## src/rtl/game_pkg.sv

```systemverilog
// Shared game constants and types.
// Contents: FSM state encoding for enemy responders, bullet geometry shared with
// the bullet logic, explosion colours, and a 2-digit BCD increment helper.
package game_pkg;

  typedef enum logic [1:0] {
    ST_ALIVE   = 2'd0,
    ST_HIT     = 2'd1,
    ST_EXPLODE = 2'd2,
    ST_DEAD    = 2'd3
  } enemy_state_e;

  localparam int unsigned Y_OFF    = 480;
  localparam int unsigned BULLET_W = 10;
  localparam int unsigned BULLET_H = 40;

  localparam logic [11:0] RGB_RED = 12'hF00;
  localparam logic [11:0] RGB_YEL = 12'hFF0;

  // {tens, ones} BCD increment; 99 wraps to 00.
  function automatic logic [7:0] bcd_inc(input logic [7:0] v);
    logic [3:0] ones;
    logic [3:0] tens;
    ones = v[3:0];
    tens = v[7:4];
    if (ones == 4'd9) begin
      ones = 4'd0;
      tens = (tens == 4'd9) ? 4'd0 : tens + 4'd1;
    end else begin
      ones = ones + 4'd1;
    end
    return {tens, ones};
  endfunction

endpackage

```

## src/rtl/rect_overlap.sv

```systemverilog
// Combinational strict intersection test of two axis-aligned rectangles.
// Each rectangle is [x, x+w) x [y, y+h) on 11-bit operands; edges that only
// touch do not count as overlapping.
// Ports: a_*_i first rectangle, b_*_i second rectangle, overlap_o result.
module rect_overlap (
  input  logic [10:0] a_x_i,
  input  logic [10:0] a_y_i,
  input  logic [10:0] a_w_i,
  input  logic [10:0] a_h_i,
  input  logic [10:0] b_x_i,
  input  logic [10:0] b_y_i,
  input  logic [10:0] b_w_i,
  input  logic [10:0] b_h_i,
  output logic        overlap_o
);

  always_comb begin
    overlap_o = (a_x_i < b_x_i + b_w_i) && (b_x_i < a_x_i + a_w_i) &&
                (a_y_i < b_y_i + b_h_i) && (b_y_i < a_y_i + a_h_i);
  end

endmodule

```

## src/rtl/enemy_hit_judge.sv

```systemverilog
// Enemy responder: detects the player bullet hitting this enemy, raises boom
// until the bullet retires (or an ack timeout), runs explosion and respawn,
// keeps a 2-digit BCD score and drives a registered pixel enable/colour.
// Ports:
//   clk, rst (sync, active high), tick (frame strobe for all durations)
//   b_x, b_y (top y plus Y_OFF), bullet_exist : player bullet
//   e_x, e_y : enemy top-left; x, y : current VGA pixel
//   boom, hit_pulse, enemy_alive, score : hit/score status
//   enemy_en, enemy_rgb : pixel output, one clk behind x/y
module enemy_hit_judge
  import game_pkg::*;
#(
  parameter int unsigned E_W           = 40,
  parameter int unsigned E_H           = 30,
  parameter int unsigned BULLET_W      = game_pkg::BULLET_W,
  parameter int unsigned BULLET_H      = game_pkg::BULLET_H,
  parameter int unsigned Y_OFF         = game_pkg::Y_OFF,
  parameter int unsigned ACK_TICKS     = 4,
  parameter int unsigned EXPLODE_TICKS = 16,
  parameter int unsigned RESPAWN_TICKS = 32,
  parameter logic [11:0] ENEMY_RGB     = 12'h0F0
) (
  input  logic        clk,
  input  logic        rst,
  input  logic        tick,
  input  logic [9:0]  b_x,
  input  logic [9:0]  b_y,
  input  logic        bullet_exist,
  input  logic [9:0]  e_x,
  input  logic [9:0]  e_y,
  input  logic [9:0]  x,
  input  logic [9:0]  y,
  output logic        boom,
  output logic        hit_pulse,
  output logic        enemy_alive,
  output logic [7:0]  score,
  output logic        enemy_en,
  output logic [11:0] enemy_rgb
);

  localparam int unsigned ACK_W = $clog2(ACK_TICKS + 1);
  // At least 2 bits so the colour-toggle bit always exists.
  localparam int unsigned EXP_W = ($clog2(EXPLODE_TICKS + 1) < 2) ? 2 :
                                  $clog2(EXPLODE_TICKS + 1);
  localparam int unsigned RSP_W = $clog2(RESPAWN_TICKS + 1);

  enemy_state_e     state_q, state_d;
  logic [ACK_W-1:0] ack_cnt_q, ack_cnt_d;
  logic [EXP_W-1:0] exp_cnt_q, exp_cnt_d;
  logic [RSP_W-1:0] rsp_cnt_q, rsp_cnt_d;
  logic [7:0]       score_q, score_d;
  logic             boom_q, boom_d;
  logic             hit_pulse_q, hit_pulse_d;
  logic             enemy_en_q, enemy_en_d;
  logic [11:0]      enemy_rgb_q, enemy_rgb_d;

  logic        bullet_vis;
  logic [10:0] bullet_top;
  logic        rect_hit;
  logic        overlap;
  logic        pix_in;

  // Bullet top only meaningful when visible; the subtraction is gated below.
  assign bullet_vis = {1'b0, b_y} > 11'(Y_OFF);
  assign bullet_top = {1'b0, b_y} - 11'(Y_OFF);

  rect_overlap u_hit_rect (
    .a_x_i     ({1'b0, b_x}),
    .a_y_i     (bullet_top),
    .a_w_i     (11'(BULLET_W)),
    .a_h_i     (11'(BULLET_H)),
    .b_x_i     ({1'b0, e_x}),
    .b_y_i     ({1'b0, e_y}),
    .b_w_i     (11'(E_W)),
    .b_h_i     (11'(E_H)),
    .overlap_o (rect_hit)
  );

  // Pixel test treats the current pixel as a 1x1 rectangle.
  rect_overlap u_pix_rect (
    .a_x_i     ({1'b0, x}),
    .a_y_i     ({1'b0, y}),
    .a_w_i     (11'd1),
    .a_h_i     (11'd1),
    .b_x_i     ({1'b0, e_x}),
    .b_y_i     ({1'b0, e_y}),
    .b_w_i     (11'(E_W)),
    .b_h_i     (11'(E_H)),
    .overlap_o (pix_in)
  );

  assign overlap = bullet_exist & bullet_vis & rect_hit;

  always_comb begin
    state_d     = state_q;
    ack_cnt_d   = ack_cnt_q;
    exp_cnt_d   = exp_cnt_q;
    rsp_cnt_d   = rsp_cnt_q;
    score_d     = score_q;
    hit_pulse_d = 1'b0;

    unique case (state_q)
      ST_ALIVE: begin
        // tick is ignored here; a hit always wins.
        if (overlap) begin
          state_d     = ST_HIT;
          hit_pulse_d = 1'b1;
          score_d     = bcd_inc(score_q);
        end
      end
      ST_HIT: begin
        // Bullet retirement and ack timeout both exit exactly once.
        if (!bullet_exist ||
            (tick && (ack_cnt_q == ACK_W'(ACK_TICKS - 1)))) begin
          state_d   = ST_EXPLODE;
          ack_cnt_d = '0;
        end else if (tick) begin
          ack_cnt_d = ack_cnt_q + 1'b1;
        end
      end
      ST_EXPLODE: begin
        if (tick) begin
          if (exp_cnt_q == EXP_W'(EXPLODE_TICKS - 1)) begin
            state_d   = ST_DEAD;
            exp_cnt_d = '0;
          end else begin
            exp_cnt_d = exp_cnt_q + 1'b1;
          end
        end
      end
      ST_DEAD: begin
        if (tick) begin
          if (rsp_cnt_q == RSP_W'(RESPAWN_TICKS - 1)) begin
            state_d   = ST_ALIVE;
            rsp_cnt_d = '0;
          end else begin
            rsp_cnt_d = rsp_cnt_q + 1'b1;
          end
        end
      end
      default: state_d = ST_ALIVE;
    endcase

    boom_d = (state_d == ST_HIT);

    enemy_en_d  = pix_in & ((state_q == ST_ALIVE) | (state_q == ST_EXPLODE));
    enemy_rgb_d = 12'h000;
    if (enemy_en_d) begin
      if (state_q == ST_ALIVE) begin
        enemy_rgb_d = ENEMY_RGB;
      end else begin
        enemy_rgb_d = exp_cnt_q[1] ? RGB_YEL : RGB_RED;
      end
    end
  end

  always_ff @(posedge clk) begin
    if (rst) begin
      state_q     <= ST_ALIVE;
      ack_cnt_q   <= '0;
      exp_cnt_q   <= '0;
      rsp_cnt_q   <= '0;
      score_q     <= 8'h00;
      boom_q      <= 1'b0;
      hit_pulse_q <= 1'b0;
      enemy_en_q  <= 1'b0;
      enemy_rgb_q <= 12'h000;
    end else begin
      state_q     <= state_d;
      ack_cnt_q   <= ack_cnt_d;
      exp_cnt_q   <= exp_cnt_d;
      rsp_cnt_q   <= rsp_cnt_d;
      score_q     <= score_d;
      boom_q      <= boom_d;
      hit_pulse_q <= hit_pulse_d;
      enemy_en_q  <= enemy_en_d;
      enemy_rgb_q <= enemy_rgb_d;
    end
  end

  assign boom        = boom_q;
  assign hit_pulse   = hit_pulse_q;
  assign enemy_alive = (state_q == ST_ALIVE);
  assign score       = score_q;
  assign enemy_en    = enemy_en_q;
  assign enemy_rgb   = enemy_rgb_q;

endmodule
```

## config.mk

```make
export PLATFORM = ihp-sg13g2
export DESIGN_NAME = enemy_hit_judge
export DESIGN_NICKNAME = d
export VERILOG_FILES = /design/src/rtl/game_pkg.sv /design/src/rtl/rect_overlap.sv /design/src/rtl/enemy_hit_judge.sv
export SDC_FILE = /design/constraint.sdc
export NUM_CORES = 1
export LEC_CHECK = 0
export BUFFER_PORTS_ARGS = -buffer_cell sg13g2_buf_2
export CAP_MARGIN = 20
export CORE_MARGIN = 20
export CORE_UTILIZATION = 40
export CTS_BUF_LIST = sg13g2_buf_16
export DETAILED_ROUTE_END_ITERATION = 12
export PLACE_DENSITY_LB_ADDON = 0.12
export SYNTH_ARGS = -nofsm -noshare
export SYNTH_HDL_FRONTEND = slang
export SYNTH_SLANG_ARGS = --single-unit
```

## constraint.sdc

```tcl
create_clock -name clk -period 5.7 [get_ports clk]
set_input_delay 0.855 -clock clk [delete_from_list [all_inputs] [get_ports clk]]
set_output_delay 0.855 -clock clk [all_outputs]
set_load 0.02 [all_outputs]
```

==> run_results.csv, run 1 <==
group,metric,value,unit
synthesis,ys_ff_latch,29,
synthesis,synthTopCellsByCount,"o21ai_1, nor2_1, nand2_1",
power_and_ir_drop,fin_total_pwr,0.7339,mW
timing,rsz0062_at_grt,"false",
synthesis,yosys.area.top_type_share,19.31,%
placement,dp_hpwl,14070,um
cts,cts_setup_buffers,0,
synthesis,synthCells,652,
timing,fin_crit_sh,48.33,%
cts,cts_buffers,9,
routing,vias_per_cell,6.162,
setup_path,cp_slowest_cell,"nor4_2",
cts,cts.htree.levels,3,
cts,clk_pin_slew_worst_paths,0.02,ns
timing,finalMaxSlewViolations,0,
synthesis,yosysMostFrequentCell,"o21ai_1",
routing,route.detailed.drc,0,
worst_hold_path,hold_path_class,"reg2reg",
floorplan,fp.dieH,175.6,um
setup_path,worstSetupEndpointType,"flop",
timing,skew,0.002221,ns
cts,cts_resized,0,
setup_path,worstSetupPathType,"in2reg",
setup_path,critPathLaunchType,"input pin",
setup_path,path_delay_family,"simple AND/OR/NAND/NOR gates",
timing,relSlewSlack,81.15,%
floorplan,initial_core_util,41.08,%
power_and_ir_drop,p_leak,619.8,nW
setup_path,path_max_fanout,8,
setup_path,worst-path-buf-inv,1,
routing,drt_iter0_markers,235,
layout,n_antenna_cell,0,
cts,clk_path_buf_depth,2,
layout,final_layout_size_suffix_gt1_share,13.54,%
setup_path,cp.required,5.74,ns
layout,syn_to_final_growth,14.03,%
grt,grt_start_max_net_pins,9,
layout,layout.nets,809,
routing,drt_first_pass_iters,4,
timing,setup_viol,0,
floorplan,die_x,175.6,um
timing,fin_setup_tns,0,ns
synthesis,yosysSeqAreaShare,19.31,%
run_status,status,"complete, no violations",
synthesis,avgSynthCellArea,11.28,um2
cts,cts_tree,"done",
timing,drv_fanout,0,
grt,track_usage,7.239,%
power_and_ir_drop,p_per_area,87.48,nW/um2
floorplan,die_area,30840,um2
job,drv_cap,0,
timing,hold_violations,0,
routing,drtAntennaViolNets,0,
routing,wirelength,16680,um
grt,grt-ovfl-total,0,
synthesis,synthFlopType,"dfrbpq_1",
placement,gp_congestion,0.5366,
routing,wire_per_inst,22.36,um
setup_path,max_stage_delay,0.34,ns
synthesis,synth_area,7357,um2
cts,root_buffer,"buf_16",
placement,port_buffers,83,
synthesis,synth_area_leaders,"dfrbpq_1, o21ai_1, nor2_1, a21oi_1, nand2_1",
synthesis,ys_types,37,
floorplan,taps,0,
synthesis,synth_top_area_cell,"dfrbpq_1",
grt,grt_pass1_wl,26880,um
timing,fmax,0.3630,GHz
cts,clock_latency,0.16,ns
grt,antenna_found_initial,0,
floorplan,rows,35,
setup_path,worstPathCellList,"buf_2 > nor4_2 > or3_1 > o21ai_1 > a21oi_2 > o21ai_1 > a221oi_1 > nand3_1 > nor4_2 > mux2_1",
floorplan,ios,88,
cts,cts_hold_buf,0,
synthesis,yosys_warnings,1,
routing,vias,4597,
cts,cts_num_sinks,29,
setup_path,arrival,2.79,ns
timing,tightest_slew,0.4727,ns
grt,grt_pass1_vias,4544,
timing,period_needed,2.755,ns
timing,whs,0.2749,ns
power_and_ir_drop,ir_drop,1054,uV
floorplan,coreArea,17910,um2
==> through the flow <==
stage,std cells,utilization (%),area (um2),setup WS [ns]
finish,746,46.85,8390,2.945
global route,746,46.85,8390,2.751
CTS,746,46.85,8390,2.931
detailed placement,734,44.48,7965,2.766
global placement,734,44.48,7965,2.825
floorplan,683,-,7582,3.291
==> flip-flops by register name (all words and copies together) (netlist names) <==
signal,count
ack_cnt_q,3
boom,1
enemy_en,1
enemy_rgb,2
exp_cnt_q,5
hit_pulse,1
rsp_cnt_q,6
score,8
state_q,2
==> routing by layer <==
metal / vias to the layer above / routed length [um] / global-route usage [%] / share of wire, %
Metal5: - / 0 / 0 / 0
Metal3: 103 / 7258 / 11.42 / 44
Metal1: 2443 / - / - / -
Metal2: 2051 / 8985 / 18.25 / 54
Metal4: 0 / 433 / 0.08831 / 2.6
==> logic make-up (layout without fill, tap and decap cells) <==
family | after synthesis | after routing | synth area share, %
AOI/OAI and AO/OA | 181 | 181 | 25.34
xor gates and xnor gates | 24 | 24 | 4.735
muxes | 8 | 8 | 1.973
buffers and inverters | 101 | 164 | 10.88
DFF | 29 | 29 | 19.31
other | 2 | 33 | 0.1973
and+or+nand+nor | 307 | 307 | 37.56
==> worst register-to-register path: stages (launching register included) <==
cell and delay [ns]:
dfrbpq_1 0.22, nor2_1 0.18, nand2_1 0.11, nor4_2 0.15
o21ai_1 0.08, a221oi_1 0.28, nand3_1 0.31, nor4_2 0.18
mux2_1 0.19
==> final cells by class <==
cell class,count,area (um2)
repair buffers,113,970.7
clock inverters,3,16.33
clock buffers,9,408.2
inverters,39,212.3
multi-input cells,520,5122
fillers,1173,9518
tie cells,33,239.5
flip-flops and latches,29,1421
==> power breakdown <==
group	internal (mW)	switching [mW]
combinational	0.0580	0.0904
clock	0.230	0.0762
sequential	0.278	0.000733
total	0.566	0.167
==> final timing paths <==
| path | from | to | slack (ns) | depth (start not counted) |
|---|---|---|---|---|
| worst min-delay path | rsp_cnt_q[5]$_SDFFE_PP0P_ | rsp_cnt_q[5]$_SDFFE_PP0P_ | 0.27 | 2 |
| worst max-delay path | e_y[1] | score[6]$_SDFFE_PP0P_ | 2.95 | 10 |
| worst max register to register | state_q[1]$_SDFF_PP0_ | score[6]$_SDFFE_PP0P_ | 3.88 | 8 |
| worst min register to register | rsp_cnt_q[5]$_SDFFE_PP0P_ | rsp_cnt_q[5]$_SDFFE_PP0P_ | 0.27 | 2 |
==> placed cells by master, fill, tap and decap left out, drive strengths merged, types with 25 or more instances in the layout <==
| master | netlist | layout |
|---|---|---|
| nor3 | 25 | 25 |
| tiehi | 1 | 29 |
| buf | 62 | 122 |
| o21ai | 71 | 71 |
| nand2b | 29 | 29 |
| nand2 | 59 | 59 |
| nand3 | 28 | 28 |
| a21oi | 53 | 53 |
| dfrbpq | 29 | 29 |
| nor2b | 25 | 25 |
| inv | 39 | 42 |
| nor2 | 70 | 70 |
(Power assumes the default switching activity.)
==> inputs of run 2 (changes only) <==
- clock period: 5.7 -> 2.4 ns (I/O delays scaled with it)
==> run_results.csv, run 2 (synthesis gave the netlist of run 1 again) <==
group,metric,value,unit
cts,cts.htree.levels,3,
placement,placed_cells,738,
placement,dp_hpwl,13870,um
layout,fin_cells,750,
timing,setup_slack,0.3610,ns
grt,grt_start_max_net_pins,9,
grt,track_usage,7.136,%
setup_path,critPathLaunchType,"input pin",
routing,drtAntennaViolNets,0,
cts,cts_setup_buffers,0,
floorplan,die_x,175.6,um
layout,largest_register_ffs,8,
cts,cts_resized,0,
floorplan,die_area,30840,um2
cts,cts_hold_buf,0,
cts,cts_num_sinks,29,
floorplan,taps,0,
floorplan,initial_core_util,41.08,%
grt,grt_pass1_wl,26590,um
power_and_ir_drop,p_leak,619.9,nW
cts,cts_tree,"done",
timing,finalMaxSlewViolations,0,
cts,cts_buffers,9,
timing,period_needed,2.039,ns
power_and_ir_drop,p_per_area,207.4,nW/um2
cts,root_buffer,"buf_16",
layout,final_common_cell,"buf_2",
layout,n_antenna_cell,0,
floorplan,rows,35,
grt,grt-ovfl-total,0,
cts,clk_pin_slew_worst_paths,0.02,ns
layout,final_layout_size_suffix_gt1_share,13.47,%
cts,clock_latency,0.16,ns
routing,route.detailed.drc,0,
placement,gp_congestion,0.5346,
layout,fin_util,47.01,%
setup_path,worstSetupEndpointType,"flop",
setup_path,cp.required,2.43,ns
routing,wire_per_inst,22.09,um
routing,vias,4581,
routing,vias_per_cell,6.108,
timing,fmax,0.4904,GHz
timing,tightest_slew,0.3371,ns
floorplan,fp.dieH,175.6,um
layout,syn_to_final_growth,14.43,%
layout,layout.nets,813,
job,drv_cap,0,
setup_path,arrival,2.07,ns
floorplan,coreArea,17910,um2
setup_path,worstSetupPathType,"in2reg",
placement,port_buffers,83,
timing,fin_crit_sh,84.96,%
worst_hold_path,hold_path_class,"reg2reg",
setup_path,path_max_fanout,8,
layout,layout_common_cells,"buf_2, o21ai_1, nor2_1",
grt,grt_pass1_vias,4549,
run_status,status,"complete, no violations",
timing,skew,0.002710,ns
timing,rsz0062_at_grt,"false",
grt,antenna_found_initial,0,
timing,fin_setup_tns,0,ns
timing,relSlewSlack,86.55,%
cts,clk_path_buf_depth,2,
power_and_ir_drop,ir_drop,8349,uV
timing,hold_violations,0,
routing,drt_iter0_markers,256,
floorplan,ios,88,
placement,post-place-ws,0.1823,ns
routing,wirelength,16570,um
layout,fillers,1156,
timing,setup_viol,0,
routing,drt_first_pass_iters,5,
timing,drv_fanout,0,
==> run 2: cell types whose count changed in the layout (fill, tap and decap cells not counted) <==
cell	delta
buf_1	+4
==> run 2: cell type report <==
| class | count | area (um2) | share of cell area (%) |
|---|---|---|---|
| Sequential cell | 29 | 1421 | 16.88 |
| Clock inverter | 3 | 16.33 | 0.1940 |
| Tie cell | 33 | 239.5 | 2.845 |
| Clock buffer | 9 | 408.2 | 4.849 |
| Inverter | 39 | 212.3 | 2.522 |
| Timing Repair Buffer | 117 | 999.7 | 11.87 |
| Multi-Input combinational cell | 520 | 5122 | 60.84 |
==> run 2: path summary, 6_finish.rpt <==
kind                        startpoint                   endpoint  slack, ns  depth (start not counted)
min          exp_cnt_q[4]$_SDFFE_PP0P_  exp_cnt_q[4]$_SDFFE_PP0P_       0.27                          2
min reg2reg  exp_cnt_q[4]$_SDFFE_PP0P_  exp_cnt_q[4]$_SDFFE_PP0P_       0.27                          2
max                             b_y[6]      score[1]$_SDFFE_PP0P_       0.36                         12
max reg2reg      state_q[1]$_SDFF_PP0_      score[4]$_SDFFE_PP0P_       0.81                          9
==> run 2: through the flow <==
step / instance area, um2 / power [mW] / hold slack (ns)
6_report: 8419 / 1.746 / 0.2748
3_3_place_gp: 7994 / 1.010 / 0.2653
4_1_cts: 8419 / 1.752 / 0.2775
2_1_floorplan: 7582 / 0.9247 / 0.2555
3_5_place_dp: 7994 / 1.016 / 0.2688
5_1_grt: 8419 / 1.816 / 0.2879
==> run 2: power by group <==
part,internal [mW],switching (mW),total (mW)
Sequential,0.660,0.00162,0.661
Combinational,0.139,0.216,0.355
Clock,0.547,0.182,0.729
==> run 2: routing by layer <==
metal,routed length [um],GRT usage [%],vias to the layer above
Metal2,9019,18.34,2040
Metal1,-,-,2452
Metal3,7178,11.06,89
Metal4,370,0,0
Metal5,0,0,-
==> run 2: worst max-delay path: stages <==
cell	delay, ns
buf_2	0.07
buf_1	0.17
nand2_1	0.25
xnor2_1	0.17
a21oi_1	0.13
a21oi_1	0.07
a221oi_1	0.17
nand3b_1	0.16
nand3_1	0.18
buf_1	0.13
or4_1	0.16
a21oi_1	0.06
==> inputs of run 3 (changes only) <==
- clock period: 2.4 -> 2.1 ns (I/O delays scaled with it)
==> run_results.csv, run 3 (synthesis gave the netlist of run 1 again) <==
group,metric,value,unit
placement,post-place-ws,-0.005805,ns
placement,port_buffers,83,
timing,drv_fanout,0,
routing,vias_per_cell,6.085,
run_status,status,"complete, no violations",
setup_path,arrival,1.94,ns
cts,root_buffer,"buf_16",
timing,fin_crit_sh,90.63,%
layout,largest_register_ffs,8,
grt,grt_start_max_net_pins,9,
power_and_ir_drop,p_leak,607.8,nW
floorplan,die_x,175.6,um
power_and_ir_drop,ir_drop,5518,uV
grt,grt-ovfl-total,0,
grt,track_usage,7.274,%
routing,route.detailed.drc,0,
placement,dp_hpwl,14020,um
timing,setup_viol,0,
grt,grt_most_used_layer,"Metal2",
layout,syn_to_final_growth,16.62,%
grt,grt_util_metal2,18.40,%
setup_path,worstPathCellList,"buf_2 > a21o_1 > nand2_1 > xor2_1 > a221oi_1 > nand4_1 > a221oi_1 > buf_1 > and3_2 > nand3_1 > mux2_1",
setup_path,cp.required,2.14,ns
floorplan,rows,35,
routing,drt_iter0_markers,234,
timing,relSlewSlack,86.31,%
routing,vias,4679,
timing,whs,0.2775,ns
setup_path,worst-path-buf-inv,2,
layout,final_common_cell,"buf_2",
floorplan,taps,0,
job,drv_cap,0,
worst_hold_path,worstHoldStart,"exp_cnt_q[4]$_SDFFE_PP0P_",
floorplan,initial_core_util,41.08,%
cts,cts.htree.levels,3,
layout,layout_common_cells,"buf_2, o21ai_1, nor2_1",
setup_path,rr_startpoint,"state_q[1]$_SDFF_PP0_",
setup_path,worstSetupEndpointType,"flop",
routing,drt_first_pass_iters,5,
timing,finalMaxSlewViolations,0,
setup_path,path_delay_family,"compound AO/OA/AOI/OAI gates",
placement,gp_congestion,0.5347,
setup_path,r2r_slack,0.45,ns
timing,rsz0062_at_grt,"false",
worst_hold_path,whs_path_depth,2,
timing,setup_slack,0.1968,ns
floorplan,ios,88,
setup_path,reg2reg_depth,9,
cts,clk_path_buf_depth,2,
setup_path,cp_slowest_cell,"a221oi_1",
timing,fmax,0.5254,GHz
cts,cts_tree,"done",
routing,wirelength,16650,um
layout,n_antenna_cell,0,
floorplan,fp.dieH,175.6,um
power_and_ir_drop,p_per_area,233.3,nW/um2
timing,hold_violations,0,
setup_path,path_max_fanout,7,
setup_path,reg2reg_to,"score[2]$_SDFFE_PP0P_",
routing,wire_per_inst,21.65,um
timing,skew,0.003176,ns
cts,cts_num_sinks,29,
routing,drtAntennaViolNets,0,
layout,final_layout_size_suffix_gt1_share,13.78,%
setup_path,max_stage_delay,0.28,ns
setup_path,worstSetupPathType,"in2reg",
cts,clock_latency,0.16,ns
setup_path,critPathLaunchType,"input pin",
worst_hold_path,hold_path_class,"reg2reg",
floorplan,die_area,30840,um2
grt,antenna_found_initial,0,
grt,use_metal3,11.30,%
cts,cts_buffers,9,
cts,cts_hold_buf,0,
grt,grt_pass1_vias,4624,
grt,use_metal4,0.2649,%
timing,period_needed,1.903,ns
floorplan,coreArea,17910,um2
layout,layout.nets,832,
cts,cts_resized,0,
grt,grt_pass1_wl,27060,um
cts,clk_pin_slew_worst_paths,0.02,ns
setup_path,crit_path_frequent_cell,"a221oi_1",
timing,tightest_slew,0.3432,ns
worst_hold_path,min_delay_worst_endpoint,"exp_cnt_q[4]$_SDFFE_PP0P_",
-- run 3: routing by layer --
layer / vias up / wire [um]
Metal5: - / 0
Metal4: 0 / 532
Metal3: 107 / 7235
Metal2: 2084 / 8878
Metal1: 2488 / -
-- run 3: final cells by class --
cell class                 instances  area [um2]
sequential                        29        1421
multi-input combinational        520        5122
tie                               33       239.5
timing repair buffer             136        1161
inverter                          39       212.3
fill                            1182        9328
clock inverter                     3       16.33
clock buffer                       9       408.2
-- run 3: worst max path at each step --
stage | startpoint | to | slack (ns) | cells after the start
after CTS | b_x[1] | score[2]$_SDFFE_PP0P_ | 0.15 | 11
after global placement | b_x[1] | score[6]$_SDFFE_PP0P_ | 0.02 | 10
after global routing | e_y[5] | score[3]$_SDFFE_PP0P_ | 0.008 | 11
after detailed placement | b_x[1] | score[2]$_SDFFE_PP0P_ | -0.006 | 11
after floorplan | b_x[5] | score[6]$_SDFFE_PP0P_ | 0.23 | 11
final | b_x[1] | score[2]$_SDFFE_PP0P_ | 0.20 | 11
-- run 3: worst min-delay path, delay by kind of cell (launching register included) --
family                 cells  cell delay [ns]
buffers and inverters      1             0.04
and+or+nand+nor            1             0.04
DFF                        1             0.16
-- run 3: timing repair --
action                     CTS  global route
setup buffers                0             1
setup endpoints to repair    0             1
hold endpoints to repair     0             0
-- run 3: power breakdown --
group | switching (mW) | internal, mW | total (mW)
registers | 0.00190 | 0.754 | 0.756
logic | 0.247 | 0.166 | 0.413
clock network | 0.208 | 0.625 | 0.833
-- run 3: per-stage QoR --
stage | total power [mW] | util [%] | area, um2 | instances | setup TNS (ns)
floorplan | 1.057 | - | 7582 | 683 | 0
detailed placement | 1.170 | 45.49 | 8147 | 756 | -0.005805
global route | 2.087 | 47.91 | 8580 | 769 | 0
global placement | 1.164 | 45.49 | 8147 | 756 | 0
CTS | 2.013 | 47.86 | 8571 | 768 | 0
finish | 2.002 | 47.91 | 8580 | 769 | 0
